File: src/rtl/stream_arb_pkg.sv
// -----------------------------------------------------------------------------
// stream_arb_pkg
// Shared types and helpers for the packet-aware round-robin stream arbiter.
//   arb_state_e : arbiter FSM state (free to arbitrate / locked to one packet)
//   rr_next     : modulo-n increment of a requester index
// -----------------------------------------------------------------------------
package stream_arb_pkg;

   typedef enum logic {
      ARB_IDLE,
      ARB_LOCKED
   } arb_state_e;

   // Index of the requester after ptr, wrapping n-1 back to 0.
   function automatic int unsigned rr_next(input int unsigned ptr, input int unsigned n);
      return (ptr + 32'd1 >= n) ? 32'd0 : ptr + 32'd1;
   endfunction

endpackage

File: src/rtl/rr_grant_select.sv
// -----------------------------------------------------------------------------
// rr_grant_select
// Combinational round-robin search: picks the first valid requester found
// starting at rr_ptr and moving upward, wrapping past NUM_REQ-1 to 0.
// Ports:
//   req_valid   in  NUM_REQ   per-requester valid
//   rr_ptr      in  ID_WIDTH  highest-priority index this cycle
//   grant_valid out 1         at least one requester is valid
//   grant_idx   out ID_WIDTH  selected requester (0 when none)
// -----------------------------------------------------------------------------
module rr_grant_select #(
   parameter  int NUM_REQ  = 4,
   localparam int ID_WIDTH = $clog2(NUM_REQ)
) (
   input  logic [NUM_REQ-1:0]  req_valid,
   input  logic [ID_WIDTH-1:0] rr_ptr,
   output logic                grant_valid,
   output logic [ID_WIDTH-1:0] grant_idx
);

   logic                found_hi, found_lo;
   logic [ID_WIDTH-1:0] idx_hi, idx_lo;

   // Split the ring at rr_ptr: the lowest valid index at or above the pointer
   // wins; otherwise the search wraps and the lowest valid index below it wins.
   // Scanning downward lets the last hit in each half be the lowest index.
   always_comb begin
      // NOTE: every variable driven here gets a default first, so no path through the block can infer a latch.
      found_hi = 1'b0;
      found_lo = 1'b0;
      idx_hi   = '0;
      idx_lo   = '0;
      for (int i = NUM_REQ - 1; i >= 0; i--) begin
         if (req_valid[i]) begin
            if (ID_WIDTH'(i) >= rr_ptr) begin
               found_hi = 1'b1;
               idx_hi   = ID_WIDTH'(i);
            end else begin
               found_lo = 1'b1;
               idx_lo   = ID_WIDTH'(i);
            end
         end
      end
      grant_valid = found_hi | found_lo;
      grant_idx   = found_hi ? idx_hi : idx_lo;
   end

endmodule

File: src/rtl/stream_rr_arbiter.sv
// -----------------------------------------------------------------------------
// stream_rr_arbiter
// Shares one registered valid/ready stage between NUM_REQ requesters using
// round-robin arbitration. A packet that starts with last=0 locks the grant to
// its requester until the beat carrying last=1 is accepted.
// Ports:
//   clk, rst    clock (rising edge), asynchronous active-high reset
//   req_valid   in  NUM_REQ             per-requester beat valid
//   req_ready   out NUM_REQ             per-requester accept (one-hot or zero)
//   req_data    in  NUM_REQ*DATA_WIDTH  packed payloads, requester i at [i*DATA_WIDTH +: DATA_WIDTH]
//   req_last    in  NUM_REQ             per-requester end-of-packet
//   out_valid   out 1                   registered beat valid
//   out_ready   in  1                   downstream accept
//   out_data    out DATA_WIDTH          registered payload
//   out_last    out 1                   registered end-of-packet
//   out_id      out ID_WIDTH            requester that sourced the beat
// -----------------------------------------------------------------------------
module stream_rr_arbiter
   import stream_arb_pkg::*;
#(
   parameter  int NUM_REQ    = 4,
   parameter  int DATA_WIDTH = 32,
   localparam int ID_WIDTH   = $clog2(NUM_REQ)
) (
   input  logic                          clk,
   input  logic                          rst,
   input  logic [NUM_REQ-1:0]            req_valid,
   output logic [NUM_REQ-1:0]            req_ready,
   input  logic [NUM_REQ*DATA_WIDTH-1:0] req_data,
   input  logic [NUM_REQ-1:0]            req_last,
   output logic                          out_valid,
   input  logic                          out_ready,
   output logic [DATA_WIDTH-1:0]         out_data,
   output logic                          out_last,
   output logic [ID_WIDTH-1:0]           out_id
);

   arb_state_e            state, state_nxt;
   logic [ID_WIDTH-1:0]   rr_ptr, rr_ptr_nxt;
   logic [ID_WIDTH-1:0]   lock_id, lock_id_nxt;
   logic                  grant_valid;
   logic [ID_WIDTH-1:0]   grant_idx;
   logic                  load_en;
   logic                  sel_valid;
   logic [ID_WIDTH-1:0]   sel_idx;
   logic                  accept;
   logic [DATA_WIDTH-1:0] req_data_arr [NUM_REQ];

   rr_grant_select #(
      .NUM_REQ(NUM_REQ)
   ) u_grant_select (
      .req_valid  (req_valid),
      .rr_ptr     (rr_ptr),
      .grant_valid(grant_valid),
      .grant_idx  (grant_idx)
   );

   // The output stage can take a beat when it is empty or being drained.
   assign load_en = !out_valid || out_ready;

   always_comb begin
      for (int i = 0; i < NUM_REQ; i++) begin
         req_data_arr[i] = req_data[i*DATA_WIDTH +: DATA_WIDTH];
      end
   end

   // Next-state, pointer update and per-requester ready.
   always_comb begin
      state_nxt   = state;
      rr_ptr_nxt  = rr_ptr;
      lock_id_nxt = lock_id;
      sel_valid   = 1'b0;
      sel_idx     = grant_idx;
      req_ready   = '0;

      case (state)
         ARB_IDLE: begin
            sel_valid = grant_valid;
            sel_idx   = grant_idx;
            req_ready[grant_idx] = grant_valid && load_en && !rst;
         end
         ARB_LOCKED: begin
            // Only the packet owner is considered; a gap in its valid just waits.
            sel_valid = req_valid[lock_id];
            sel_idx   = lock_id;
            req_ready[lock_id] = load_en && !rst;
         end
      endcase

      accept = sel_valid && load_en;

      if (accept) begin
         if (state == ARB_IDLE) begin
            if (req_last[sel_idx]) begin
               rr_ptr_nxt = ID_WIDTH'(rr_next(32'(sel_idx), NUM_REQ));
            end else begin
               state_nxt   = ARB_LOCKED;
               lock_id_nxt = sel_idx;
            end
         end else if (req_last[sel_idx]) begin
            state_nxt  = ARB_IDLE;
            rr_ptr_nxt = ID_WIDTH'(rr_next(32'(lock_id), NUM_REQ));
         end
      end
   end

   // NOTE: sequential state uses non-blocking assignments so every flop samples pre-edge values regardless of block order.
   always_ff @(posedge clk or posedge rst) begin
      if (rst) begin
         state   <= ARB_IDLE;
         rr_ptr  <= '0;
         lock_id <= '0;
      end else begin
         state   <= state_nxt;
         rr_ptr  <= rr_ptr_nxt;
         lock_id <= lock_id_nxt;
      end
   end

   // Output register: payload only changes on an accepted beat, so a stalled
   // beat and an empty stage both hold their last contents.
   always_ff @(posedge clk or posedge rst) begin
      if (rst) begin
         out_valid <= 1'b0;
         out_data  <= '0;
         out_last  <= 1'b0;
         out_id    <= '0;
      end else if (load_en) begin
         out_valid <= accept;
         if (accept) begin
            out_data <= req_data_arr[sel_idx];
            out_last <= req_last[sel_idx];
            out_id   <= sel_idx;
         end
      end
   end

endmodule

File: config.mk
export PLATFORM = asap7
export DESIGN_NAME = stream_rr_arbiter
export DESIGN_NICKNAME = d
export VERILOG_FILES = /design/src/rtl/stream_arb_pkg.sv /design/src/rtl/rr_grant_select.sv /design/src/rtl/stream_rr_arbiter.sv
export SDC_FILE = /design/constraint.sdc
export NUM_CORES = 1
export LEC_CHECK = 0
export ABC_AREA = 1
export BUFFER_PORTS_ARGS = -buffer_cell BUFx2_ASAP7_75t_R
export CORE_MARGIN = 2
export CORE_UTILIZATION = 50
export CORNER = TC
export CTS_CLUSTER_SIZE = 25
export DETAILED_ROUTE_END_ITERATION = 7
export GPL_TIMING_DRIVEN = 1
export PLACE_DENSITY = 0.8
export SKIP_CTS_REPAIR_TIMING = 1
export SYNTH_ARGS = -nofsm -noshare
export SYNTH_HDL_FRONTEND = slang
export SYNTH_SLANG_ARGS = --single-unit
File: constraint.sdc
# times in ps, capacitances in fF
create_clock -name clk -period 885 [get_ports clk]
set_clock_uncertainty 5 [all_clocks]
set_input_delay 44.25 -clock clk [delete_from_list [all_inputs] [get_ports clk]]
set_output_delay 44.25 -clock clk [all_outputs]
set_load 0.5 [all_outputs]
* Word level (Yosys, flattened, before mapping)
Index checks and enable logic that the tools add are counted.
Storage, ports and cells: register bits after elaboration 41, memories kept 0, bits in writable memories 0, bits in read-only memories 0, bits in latches 0
Operators by class: bitwise operators 6, add/sub/neg operators 2, order comparisons 11, multiplexer cells 47, reductions and logical operators 12, div/mod/pow operators 0, $mul 0, shift-type cells 0, equal/unequal tests 0
Operator list (count):
- binary-select mux 32 bit (select 2 bit) | 1
- 2-to-1 mux 32 bit | 2
- 2-to-1 mux 2 bit | 19
- 2-to-1 mux 1 bit | 18
- greater-or-equal comparator 3 bit (second input constant) | 3
- less-than comparator 2 x 3 -> 1 bit (second input constant) | 3
- AND 4 bit | 2
- one-hot mux 4 bit (2 select lines) | 1
- adder 2 x 1 -> 3 bit (second input constant) | 2
- logical AND 1 bit | 6
- binary-select mux 1 bit (select 2 bit) | 2
- demux 1 bit (select 2 bit) | 2
- greater-or-equal comparator 1 x 2 -> 1 bit (first input constant) | 2
- greater-or-equal comparator 2 x 1 -> 1 bit (second input constant) | 2
- one-hot mux 2 bit (2 select lines) | 1
- AND reduction 2 bit | 2
- inverter 2 -> 3 bit | 1
- AND reduction 3 bit | 1
- greater-or-equal comparator 2 bit (first input constant) | 1
- logical NOT 1 bit | 2
- inverter 1 bit | 2
- one-hot mux 1 bit (2 select lines) | 1
- logical OR 1 bit | 1
- bitwise OR 1 bit | 1

* Longest topological paths before layout
Gate-level depths: netlist of run 1.
word-level depth 14, gate-level depth with buffers 12

* Modules after synthesis
From an unflattened synthesis of run 1, not the netlist that was laid out.
Unflattened totals: cell total of the unflattened synthesis 530, area, all modules 60.492 µm²
Modules (own cells, without submodules):
- stream_rr_arbiter | instances 1, area an instance 58.247 µm², cells each 506
- rr_grant_select | instances 1, area an instance 2.245 µm², cells each 24

* Least setup slack after synthesis of run 1
No wires, ideal clock.
path kind register to register, from register rr_ptr[1], to register out_data[14], data arrival time 336.6 ps, setup time 20.8 ps, path slack 522.6 ps, required time 859.2 ps, cell stages (with the launch flop) 13, path through DFFASRHQNx1 -> INVx2 -> AOI21x1 -> INVx1 -> OAI21x1 -> AOI21x1 -> INVx3 -> AND2x4 -> BUFx12f -> BUFx12f -> OAI21x1 -> OAI21x1 -> NOR2x1
On the way: word-level cells in the longest chain between the ends 13
RTL lines:
- start, declared | RTL line stream_rr_arbiter.sv:39 | logic [ID_WIDTH-1:0] rr_ptr, rr_ptr_nxt;
- start signal, assigned | RTL line stream_rr_arbiter.sv:115 | rr_ptr <= rr_ptr_nxt;
- greater-or-equal comparator 2 bit | RTL line rr_grant_select.sv:35 | if (ID_WIDTH'(i) >= rr_ptr) begin
- 2-to-1 mux 2 bit / 2-to-1 mux 1 bit (equally long branches) | RTL line rr_grant_select.sv:35
- 2-to-1 mux 2 bit / 2-to-1 mux 1 bit (equally long branches) | RTL line rr_grant_select.sv:34 | if (req_valid[i]) begin
- 2-to-1 mux 2 bit / 2-to-1 mux 1 bit (equally long branches) | RTL line rr_grant_select.sv:35
- 2-to-1 mux 2 bit / 2-to-1 mux 1 bit (equally long branches) | RTL line rr_grant_select.sv:34
- 2-to-1 mux 2 bit / 2-to-1 mux 1 bit (equally long branches) | RTL line rr_grant_select.sv:35
- 2-to-1 mux 2 bit / 2-to-1 mux 1 bit (equally long branches) | RTL line rr_grant_select.sv:34
- 2-to-1 mux 2 bit | RTL line rr_grant_select.sv:45 | grant_idx = found_hi ? idx_hi : idx_lo;
- one-hot mux 2 bit (2 select lines) | RTL line stream_rr_arbiter.sv:76 | case (state)
- inverter 2 -> 3 bit (not written as such) | RTL line stream_rr_arbiter.sv:131 | out_data <= req_data_arr[sel_idx];
- binary-select mux 32 bit (select 2 bit) | RTL line stream_rr_arbiter.sv:131
- 2-to-1 mux 32 bit (not written as such) (2 in series) | RTL line stream_rr_arbiter.sv:131
- end signal, assigned | RTL line stream_rr_arbiter.sv:131
- end, declared | RTL line stream_rr_arbiter.sv:33 | output logic [DATA_WIDTH-1:0] out_data,
Parallel ways exist; a longest one is shown, timed or not. The select of a mux whose other input is x is not followed. A chain may end at the register's enable or synchronous reset.

* Final worst setup path of run 1
from register rr_ptr[1], to register out_data[21]
Same word-level chain as after synthesis.

==> results.py, run 1 <==
metrics = {
    "run_status": {
        "status": "finished, final reports clean",
    },
    "detailed_routing": {
        "detail_route.wirelength_microns": 1585,
        "post_drt_via_cell_ratio": 6.367,
        "avgRoutedWirePerCell_microns": 2.032,
        "drt_first_iter_violations": 58,
        "detailroute.via_count": 4966,
        "antenna_left": 0,
        "drc": 0,
        "number_of_search_and_repair_iterations_in_the_first_detailed_routing_pass": 3,
    },
    "global_routing": {
        "grt_pass1_vias": 4783,
        "total_grt_usage": 0.08975,
        "grt_first_pass_wirelength_microns": 2454,
        "gr-total-overflow": 0,
        "grt_start_max_net_pins": 44,
    },
    "cts": {
        "cts_buffer_depth": 2,
        "clockRootBuffer": "BUFx2_ASAP7_75t_R",
        "cts_tree": "done",
        "cts_bufs_inserted": 5,
        "clk_latency_worst_skew_pair_ps": 56,
        "clk_pin_slew_worst_paths_ps": 40,
        "cts.sinks": 41,
        "clock_tree.htree_level_count": 2,
    },
    "power": {
        "power_report.internal_total_w": 0.0002625,
        "p_seq_frac": 0.231,
        "switching_share": 0.5065,
        "clock_power_share": 0.068,
        "p_leak_nw": 48.93,
        "ir_drop_worst_case_vdd_mv": 3.579,
        "power.density_cell_area_mw_per_mm2": 7435,
        "share_of_total_power_in_combinational_logic": 0.700,
        "total_switching_power_w": 0.0002695,
        "power_w": 0.0005320,
    },
    "floorplan": {
        "chipWidth_microns": 14.53,
        "std_cell_rows": 38,
        "die_footprint_sq_um": 211.1,
        "floorplan.initialDensity": 0.5157,
        "ioPinCount": 179,
        "die_h_microns": 14.53,
        "core_area_sq_um": 107.5,
    },
    "placed_design": {
        "post_placement_cell_count": 770,
        "gp_congestion": 0.5447,
        "dp_hpwl_microns": 1260,
        "io_buffer_count": 178,
    },
    "synthesis": {
        "synthesis.area_sq_um": 55.43,
        "yosys-top-cells-area": "DFFASRHQNx1_ASAP7_75t_R 28%, NAND2x1_ASAP7_75t_R 17%, OAI21x1_ASAP7_75t_R 15%",
        "synth_cell_types": 26,
        "count_of_yosys_warnings_during_synthesis": 1,
        "synth_compound_area_frac": 0.2336,
        "synthMostInstantiatedCell": "NAND2x1_ASAP7_75t_R",
        "synth_comb_area_leader": "simple AND/OR/NAND/NOR gates",
        "synth_sequential_area_ratio": 0.2804,
        "avgSynthCellArea_sq_um": 0.1113,
        "asyncSetResetFlopFracSynth": 1.000,
        "synth_xor_area_frac": 0.002893,
        "ys_ff_latch": 41,
        "post-synth-top-area-cell": "DFFASRHQNx1_ASAP7_75t_R",
        "yosys.area_share.simple": 0.3695,
        "dominantRegCellSynth": "DFFASRHQNx1_ASAP7_75t_R",
        "synthTopCellsByCount": "106 x NAND2x1_ASAP7_75t_R, 86 x INVx1_ASAP7_75t_R, 72 x OAI21x1_ASAP7_75t_R",
        "post_synth_inst_count": 498,
        "yosys_top_cell_area_share": 0.2804,
        "synth_adder_area_share": 0,
    },
    "final_layout": {
        "drive_above_1_share": 0.2969,
        "nets": 842,
        "antenna_cells": 0,
        "flow.area_growth_from_synthesis_pct": 29.09,
        "finish.cell_count_without_fillers": 780,
    },
    "sta": {
        "finalCriticalPeriod_ps": 475.6,
        "final-setup-viol-count": 0,
        "clock.fmax_mhz": 2103,
        "final-hold-violation-count": 0,
        "timing.slew.headroom": 0.2709,
        "tightestPinTransition_ps": 233.3,
        "setup-tns-final_ps": 0,
        "rsz0062_at_grt": "no",
        "finalHoldWorstSlack_ps": 10.21,
        "slew_viol_final": 0,
        "final.period_utilization": 0.5374,
    },
    "critical_path": {
        "start_kind": "flip-flop",
        "worst-endpoint-required_ps": 918,
        "timing.critical_path.buf_inv": 2,
        "crit_path_frequent_cell": "NOR2x1_ASAP7_75t_R",
        "cp_cell_sequence": "INVx2 -> AOI21x1 -> NOR2x1 -> NAND2x1 -> AOI21x1 -> NOR2x1 -> BUFx6f -> NAND2x1 -> AND3x1 -> NOR2x1",
        "critical_path_class": "reg2reg",
        "timing.critical_path.arrival_ps": 509,
        "worst_path_max_delay_cell": "NOR2x1_ASAP7_75t_R",
        "critPathCaptureType": "flip-flop",
        "cpPeakStageDelay_ps": 107,
        "path_max_fanout": 42,
        "timing.critical_path.max_delay_family": "simple AND/OR/NAND/NOR gates",
    },
    "worst_hold_path": {
        "hold_path.class": "in2reg",
    },
    "flow_run": {
        "timing.max_cap.violations": 0,
    },
}
cell type report:
cell class,count,area [sq um]
well taps,76,2.216
clock buffers,8,0.9185
fillers,658,35.93
multi-input cells,341,33.59
tie cells,41,1.793
flip-flops and latches,41,15.54
repair buffers,184,13.53
inverters,89,3.966
final timing paths:
check	slack [ps]	cells past startpoint	to	start
min in group asynchronous	22	3	out_data[22]$_DFFE_PP0P_	rst
setup reg to reg	409	10	out_data[21]$_DFFE_PP0P_	rr_ptr[1]$_DFFE_PP0P_
hold reg to reg	52	1	out_data[3]$_DFFE_PP0P_	out_data[3]$_DFFE_PP0P_
setup / recovery	409	10	out_data[21]$_DFFE_PP0P_	rr_ptr[1]$_DFFE_PP0P_
max in group asynchronous	821	3	out_last$_DFFE_PP0P_	rst
hold / removal	10	4	out_valid$_DFFE_PP0P_	out_ready
tightest hold or removal path, delay by kind of cell:
family	cells	cell delay, ps
buffers and inverters	2	28
AND/OR/NAND/NOR	2	21
cells by family after synthesis:
family	count (synthesis)
XOR/XNOR	1
flip-flops	41
AND/OR/NAND/NOR	227
AO/OA/AOI/OAI	113
other	1
buffers and inverters	115
per-layer routing:
metal | share of wire | routed length [microns] | vias to the layer above | global-route usage
M1 | - | - | 1943 | -
M2 | 0.31 | 494 | 2554 | 0.1669
M3 | 0.45 | 714 | 367 | 0.1713
M4 | 0.15 | 236 | 102 | 0.05337
M5 | 0.088 | 140 | 0 | 0.05117
M6 | 0 | 0 | 0 | 0
M7 | 0 | 0 | - | 0
flip-flops by register name, indices dropped and copies added (netlist names):
register and flops:
rr_ptr 2, out_valid 1, state 1, out_last 1, out_data 32, out_id 2, lock_id 2
power by group through the flow:
stage | combinational, W | clock (W) | sequential [W]
after detailed placement | 0.000374 | 0 | 0.000125
after CTS | 0.000375 | 0.0000365 | 0.000123
after global routing | 0.000395 | 0.0000380 | 0.000125
after global placement | 0.000368 | 0 | 0.000125
final | 0.000373 | 0.0000364 | 0.000123
after floorplan | 0.000317 | 0 | 0.000121
through the flow:
stage | utilization | area (sq um) | worst slack [ps]
CTS | 0.6644 | 71.41 | 409.7
global placement | 0.6559 | 70.49 | 415.7
detailed placement | 0.6559 | 70.49 | 407.2
floorplan | - | 57.18 | 522.6
finish | 0.6658 | 71.56 | 409.4
global route | 0.6658 | 71.56 | 392.3
cell usage in the layout (no fill, tap or decap), types with 2 or more instances in the layout:
| cell type | instances |
|---|---|
| BUFx8_ASAP7_75t_R | 2 |
| BUFx3_ASAP7_75t_R | 3 |
| AO32x1_ASAP7_75t_R | 4 |
| NAND3x1_ASAP7_75t_R | 5 |
| OR3x1_ASAP7_75t_R | 4 |
| AO21x1_ASAP7_75t_R | 8 |
| TIEHIx1_ASAP7_75t_R | 41 |
| OAI21x1_ASAP7_75t_R | 72 |
| INVx1_ASAP7_75t_R | 85 |
| AOI22x1_ASAP7_75t_R | 3 |
| NAND2x1_ASAP7_75t_R | 106 |
| BUFx2_ASAP7_75t_R | 185 |
| OA21x2_ASAP7_75t_R | 6 |
| DFFASRHQNx1_ASAP7_75t_R | 41 |
| AND3x1_ASAP7_75t_R | 61 |
| NOR2x1_ASAP7_75t_R | 43 |
| AOI21x1_ASAP7_75t_R | 20 |
| AND2x2_ASAP7_75t_R | 3 |
| INVx2_ASAP7_75t_R | 3 |
Note: power is estimated with default switching activity, not from simulation.
==> run 2, diff against run 1 <==
--- a/config.mk
+++ b/config.mk
@@ -5,15 +5,15 @@
 export SDC_FILE = /design/constraint.sdc
 export NUM_CORES = 1
 export LEC_CHECK = 0
-export ABC_AREA = 1
+export ABC_AREA = 0
 export BUFFER_PORTS_ARGS = -buffer_cell BUFx2_ASAP7_75t_R
 export CORE_MARGIN = 2
-export CORE_UTILIZATION = 50
+export CORE_UTILIZATION = 44
 export CORNER = TC
 export CTS_CLUSTER_SIZE = 25
 export DETAILED_ROUTE_END_ITERATION = 7
 export GPL_TIMING_DRIVEN = 1
-export PLACE_DENSITY = 0.8
+export PLACE_DENSITY = 0.77
 export SKIP_CTS_REPAIR_TIMING = 1
 export SYNTH_ARGS = -nofsm -noshare
 export SYNTH_HDL_FRONTEND = slang
==> constraint.sdc (replaced) <==
# times in ps, capacitances in fF
create_clock -name clk -period 431 [get_ports clk]
set_clock_uncertainty 5 [all_clocks]
set_input_delay 21.55 -clock clk [delete_from_list [all_inputs] [get_ports clk]]
set_output_delay 21.55 -clock clk [all_outputs]
set_load 0.5 [all_outputs]
==> results.py, run 2 <==
metrics = {
    "floorplan": {
        "die_h_microns": 14.50,
        "die_footprint_sq_um": 210.2,
        "std_cell_rows": 38,
        "chipWidth_microns": 14.50,
        "core_area_sq_um": 106.9,
        "floorplan.initialDensity": 0.4536,
        "ioPinCount": 179,
    },
    "synthesis": {
        "ys_ff_latch": 41,
        "avgSynthCellArea_sq_um": 0.1183,
        "yosys-top-cells-area": "DFFASRHQNx1_ASAP7_75t_R 32%, AND2x2_ASAP7_75t_R 18%, OA211x2_ASAP7_75t_R 8.4%",
        "synthTopCellsByCount": "100 x AND2x2_ASAP7_75t_R, 51 x INVx1_ASAP7_75t_R, 41 x DFFASRHQNx1_ASAP7_75t_R",
        "post_synth_inst_count": 410,
        "asyncSetResetFlopFracSynth": 1.000,
        "yosys_top_cell_area_share": 0.3204,
        "synthesis.area_sq_um": 48.51,
        "count_of_yosys_warnings_during_synthesis": 1,
        "synth_sequential_area_ratio": 0.3204,
        "synthMostInstantiatedCell": "AND2x2_ASAP7_75t_R",
        "dominantRegCellSynth": "DFFASRHQNx1_ASAP7_75t_R",
        "synth_cell_types": 28,
        "post-synth-top-area-cell": "DFFASRHQNx1_ASAP7_75t_R",
    },
    "power": {
        "power.density_cell_area_mw_per_mm2": 15600,
        "p_leak_nw": 49.38,
        "ir_drop_worst_case_vdd_mv": 5.138,
    },
    "run_status": {
        "status": "finished, final reports clean",
    },
    "sta": {
        "final-hold-violation-count": 0,
        "final.period_utilization": 0.9034,
        "slew_viol_final": 0,
        "setup_ws_ps": 41.65,
        "clock.fmax_mhz": 2568,
        "tightestPinTransition_ps": 139.1,
        "final-setup-viol-count": 0,
        "rsz0062_at_grt": "no",
        "timing.slew.headroom": 0.5654,
        "finalCriticalPeriod_ps": 389.4,
        "setup-tns-final_ps": 0,
    },
    "global_routing": {
        "total_grt_usage": 0.08466,
        "grt_util_m3": 0.1530,
        "gr-max-usage-layer": "M2",
        "grt_pass1_vias": 4269,
        "m2_usage": 0.1811,
        "grt_first_pass_wirelength_microns": 2295,
        "m4_usage": 0.04202,
        "gr-total-overflow": 0,
        "grt_start_max_net_pins": 49,
    },
    "worst_hold_path": {
        "hold_path.class": "in2reg",
        "hp-start": "req_data[98]",
        "hold_end": "out_data[2]$_DFFE_PP0P_",
        "hold_path_depth": 3,
    },
    "placed_design": {
        "dp_hpwl_microns": 1229,
        "gp_congestion": 0.5422,
        "worst_case_setup_slack_after_placement_ps": 59.21,
        "io_buffer_count": 178,
    },
    "final_layout": {
        "nets": 780,
        "flow.area_growth_from_synthesis_pct": 37.60,
        "fin_util": 0.6242,
        "antenna_cells": 0,
        "layout.cells.most_common_list": "206 x BUFx2_ASAP7_75t_R, 100 x AND2x2_ASAP7_75t_R, 50 x INVx1_ASAP7_75t_R",
        "most_common_cell_after_layout_fill_and_taps_aside": "BUFx2_ASAP7_75t_R",
        "number_of_flip_flops_in_the_largest_register": 32,
        "max_flop_register": "out_data",
        "drive_above_1_share": 0.5810,
    },
    "critical_path": {
        "start_kind": "flip-flop",
        "timing.critical_path.arrival_ps": 428,
        "worst-endpoint-required_ps": 470,
        "timing.reg2reg.setup_slack_ps": 42,
        "critical_path_class": "reg2reg",
        "r2r-end": "out_data[4]$_DFFE_PP0P_",
        "cpPeakStageDelay_ps": 75,
        "ff2ff_path_depth": 9,
        "worst_r2r_startpoint": "state$_DFFE_PP0P_",
        "path_max_fanout": 31,
        "worst_path_max_delay_cell": "OR2x2_ASAP7_75t_R",
        "timing.critical_path.buf_inv": 4,
        "critPathCaptureType": "flip-flop",
        "timing.critical_path.max_delay_family": "compound AO/OA/AOI/OAI gates",
        "cp_cell_sequence": "BUFx3 -> INVx1 -> AO22x1 -> AOI21x1 -> OR2x2 -> OAI22x1 -> BUFx2 -> AOI21x1 -> BUFx2",
    },
    "cts": {
        "cts.sinks": 41,
        "cts_buffer_depth": 2,
        "cts_bufs_inserted": 5,
        "clk_latency_worst_skew_pair_ps": 56,
        "clockRootBuffer": "BUFx2_ASAP7_75t_R",
        "clock_tree.htree_level_count": 2,
        "clk_pin_slew_worst_paths_ps": 41,
        "cts_tree": "done",
    },
    "detailed_routing": {
        "drt_first_iter_violations": 111,
        "drc": 0,
        "number_of_search_and_repair_iterations_in_the_first_detailed_routing_pass": 3,
        "antenna_left": 0,
        "detailroute.via_count": 4643,
        "post_drt_via_cell_ratio": 6.467,
        "detail_route.wirelength_microns": 1552,
        "avgRoutedWirePerCell_microns": 2.162,
    },
    "flow_run": {
        "timing.max_cap.violations": 0,
    },
}
run 2: logic make-up after synthesis:
kind of cell	share of synthesized area
simple gates	0.3321
compound gates	0.2507
buf+inv	0.09258
flops	0.3204
xor+xnor	0.003306
other cells	0.0009017
run 2: how the worst max path moves through the flow:
stage	startpoint	endpoint	slack, ps	cells after the start
floorplan	rr_ptr[1]$_DFFE_PP0P_	lock_id[1]$_DFFE_PP0P_	91	8
global placement	state$_DFFE_PP0P_	out_data[20]$_DFFE_PP0P_	69	7
detailed placement	state$_DFFE_PP0P_	out_data[28]$_DFFE_PP0P_	59	7
CTS	state$_DFFE_PP0P_	out_data[13]$_DFFE_PP0P_	54	7
global route	state$_DFFE_PP0P_	out_data[4]$_DFFE_PP0P_	24	9
finish	state$_DFFE_PP0P_	out_data[4]$_DFFE_PP0P_	42	9
run 2: tightest hold or removal path, cell delays in order:
cell and delay [ps]:
BUFx2_ASAP7_75t_R 15, AO21x1_ASAP7_75t_R 20, OA211x2_ASAP7_75t_R 30
run 2: where the power goes:
group | switching (W) | internal [W]
clock | 0.0000382 | 0.0000370
combinational | 0.000329 | 0.000384
sequential | 0.0000453 | 0.000207
total | 0.000413 | 0.000628
run 2: final cells by class:
class                           count  area, sq um
Clock buffer                        8       0.9185
Fill cell                         613        40.18
Inverter                           51        2.245
Multi-Input combinational cell    290        28.45
Sequential cell                    41        15.54
Tap cell                           76        2.216
Tie cell                           41        1.793
Timing Repair Buffer              211        15.59
run 2: stage by stage:
stage               cells  total power (W)  area [sq um]  hold slack [ps]
floorplan             450        0.0008403         50.26            25.54
global placement      687        0.0009535         64.15            24.36
detailed placement    687        0.0009635         64.15            24.52
CTS                   695         0.001038         65.07           -44.58
global route          718         0.001087         66.75           0.4867
finish                718         0.001041         66.75            4.140
run 2: layer usage:
layer  vias up  wire length [microns]  part of all wire
M7           -                      0                 0
M6           0                      0                 0
M5           0                    135             0.087
M4         112                    226              0.15
M3         379                    670              0.43
M2        2373                    520              0.34
M1        1779                      -                 -
==> run 3, diff against run 2 <==
--- a/config.mk
+++ b/config.mk
@@ -13,6 +13,7 @@
 export CTS_CLUSTER_SIZE = 25
 export DETAILED_ROUTE_END_ITERATION = 7
 export GPL_TIMING_DRIVEN = 1
+export MAX_ROUTING_LAYER = M5
 export PLACE_DENSITY = 0.77
 export SKIP_CTS_REPAIR_TIMING = 1
 export SYNTH_ARGS = -nofsm -noshare
==> results.py, run 3 (synthesized netlist as in run 2, its figures left out) <==
metrics = {
    "worst_hold_path": {
        "hp-start": "req_data[122]",
        "hold_end": "out_data[26]$_DFFE_PP0P_",
        "hold_path_depth": 3,
        "hold_path.class": "in2reg",
    },
    "final_layout": {
        "max_flop_register": "out_data",
        "fin_util": 0.6207,
        "finish.cell_count_without_fillers": 716,
        "flow.area_growth_from_synthesis_pct": 36.82,
        "fill_cells": 581,
        "seq_area_sq_um": 15.54,
        "number_of_flip_flops_in_the_largest_register": 32,
        "most_common_cell_after_layout_fill_and_taps_aside": "BUFx2_ASAP7_75t_R",
        "antenna_cells": 0,
        "nets": 778,
        "layout.cells.most_common_list": "205 x BUFx2_ASAP7_75t_R, 100 x AND2x2_ASAP7_75t_R, 50 x INVx1_ASAP7_75t_R",
        "multi_input_area_sq_um": 28.45,
        "drive_above_1_share": 0.5797,
    },
    "cts": {
        "cts_tree": "done",
        "cts.sinks": 41,
        "clockRootBuffer": "BUFx2_ASAP7_75t_R",
        "cts_bufs_inserted": 5,
        "clk_pin_slew_worst_paths_ps": 42,
        "clock_tree.htree_level_count": 2,
        "clk_latency_worst_skew_pair_ps": 57,
        "cts_buffer_depth": 2,
    },
    "detailed_routing": {
        "number_of_search_and_repair_iterations_in_the_first_detailed_routing_pass": 4,
        "antenna_left": 0,
        "drc": 0,
        "detailroute.via_count": 4644,
        "m3_length_microns": 632,
        "drt_first_iter_violations": 97,
        "post_drt_via_cell_ratio": 6.486,
        "drt-m2-wl_microns": 520,
        "wl_m4_microns": 215,
        "detail_route.wirelength_microns": 1534,
        "avgRoutedWirePerCell_microns": 2.142,
    },
    "critical_path": {
        "ff2ff_path_depth": 9,
        "critical_path_class": "reg2reg",
        "timing.reg2reg.setup_slack_ps": 37,
        "timing.critical_path.arrival_ps": 432,
        "worst_r2r_startpoint": "state$_DFFE_PP0P_",
        "worst-endpoint-required_ps": 469,
        "start_kind": "flip-flop",
        "r2r-end": "out_data[4]$_DFFE_PP0P_",
        "crit_start": "state$_DFFE_PP0P_",
        "path_max_fanout": 31,
        "critPathCaptureType": "flip-flop",
    },
    "floorplan": {
        "floorplan.initialDensity": 0.4536,
        "die_footprint_sq_um": 210.2,
        "core_area_sq_um": 106.9,
        "ioPinCount": 179,
        "chipWidth_microns": 14.50,
        "die_h_microns": 14.50,
        "std_cell_rows": 38,
    },
    "global_routing": {
        "grt_pass1_vias": 4343,
        "total_grt_usage": 0.1096,
        "grt_start_max_net_pins": 49,
        "grt_first_pass_wirelength_microns": 2272,
        "gr-total-overflow": 0,
    },
    "sta": {
        "tightestPinTransition_ps": 141.2,
        "final-setup-viol-count": 0,
        "rsz0062_at_grt": "no",
        "timing.slew.headroom": 0.5589,
        "finalHoldWorstSlack_ps": 3.016,
        "finalCriticalPeriod_ps": 393.5,
        "final-hold-violation-count": 0,
        "final.period_utilization": 0.9130,
        "setup-tns-final_ps": 0,
        "clock.fmax_mhz": 2541,
        "slew_viol_final": 0,
    },
    "placed_design": {
        "io_buffer_count": 178,
        "gp_congestion": 0.5877,
        "post_placement_cell_count": 687,
        "dp_hpwl_microns": 1237,
    },
    "power": {
        "ir_drop_worst_case_vdd_mv": 5.108,
        "power_w": 0.001024,
        "p_leak_nw": 48.84,
        "power.density_cell_area_mw_per_mm2": 15440,
    },
    "flow_run": {
        "timing.max_cap.violations": 0,
    },
    "run_status": {
        "status": "finished, final reports clean",
    },
}
## run 3: changes by cell type in the layout (fill, tap and decap cells not counted)
cell	previous run	this run
BUFx10_ASAP7_75t_R	1	0
BUFx2_ASAP7_75t_R	206	205
BUFx8_ASAP7_75t_R	2	1
INVx3_ASAP7_75t_R	0	1
## run 3: worst max-delay path by stage
stage               slack, ps                 endpoint  cells after the start
floorplan                  91   lock_id[1]$_DFFE_PP0P_                      8
global placement           68    rr_ptr[1]$_DFFE_PP0P_                      7
detailed placement         59  out_data[7]$_DFFE_PP0P_                      7
CTS                        55  out_data[7]$_DFFE_PP0P_                      7
global route               28  out_data[4]$_DFFE_PP0P_                      9
finish                     37  out_data[4]$_DFFE_PP0P_                      9
## run 3: per-stage QoR
step / area, sq um / setup slack (ps)
finish: 66.37 / 37.49
floorplan: 50.26 / 91.47
global placement: 64.15 / 68.10
CTS: 64.84 / 55.38
detailed placement: 64.15 / 59.46
global route: 66.37 / 27.88
## run 3: cell type report
type                    instances  share of cell area
clock buffers                   7            0.009227
well taps                      76             0.03339
tie cells                      41             0.02702
repair buffers                209              0.2326
flip-flops and latches         41              0.2342
clock inverters                 1            0.001098
inverters                      51             0.03383
multi-input cells             290              0.4286
## run 3: power by group
| part | switching, W | total (W) | internal (W) | leakage (nW) |
|---|---|---|---|---|
| clock | 0.0000380 | 0.0000608 | 0.0000228 | 0.725 |
| sequential | 0.0000452 | 0.000253 | 0.000207 | 7.66 |
| combinational | 0.000327 | 0.000711 | 0.000384 | 40.5 |
| total | 0.000411 | 0.00102 | 0.000614 | 48.8 |
## run 3: per-layer routing
metal  global-route usage  vias to the layer above  part of all wire
M7                      -                        -                 0
M6                      -                        0                 0
M5                0.05083                        0              0.11
M4                0.04128                      124              0.14
M3                 0.1485                      361              0.41
M2                 0.1764                     2384              0.34
M1                      -                     1775                 -
## run 3: worst max-delay path, cell delays in order (launching register included)
cell and delay, ps:
DFFASRHQNx1_ASAP7_75t_R 64, BUFx3_ASAP7_75t_R 30, INVx1_ASAP7_75t_R 30, AO22x1_ASAP7_75t_R 45, AOI21x1_ASAP7_75t_R 39, OR2x2_ASAP7_75t_R 76
OAI22x1_ASAP7_75t_R 26, BUFx2_ASAP7_75t_R 27, AOI21x1_ASAP7_75t_R 11, BUFx2_ASAP7_75t_R 19
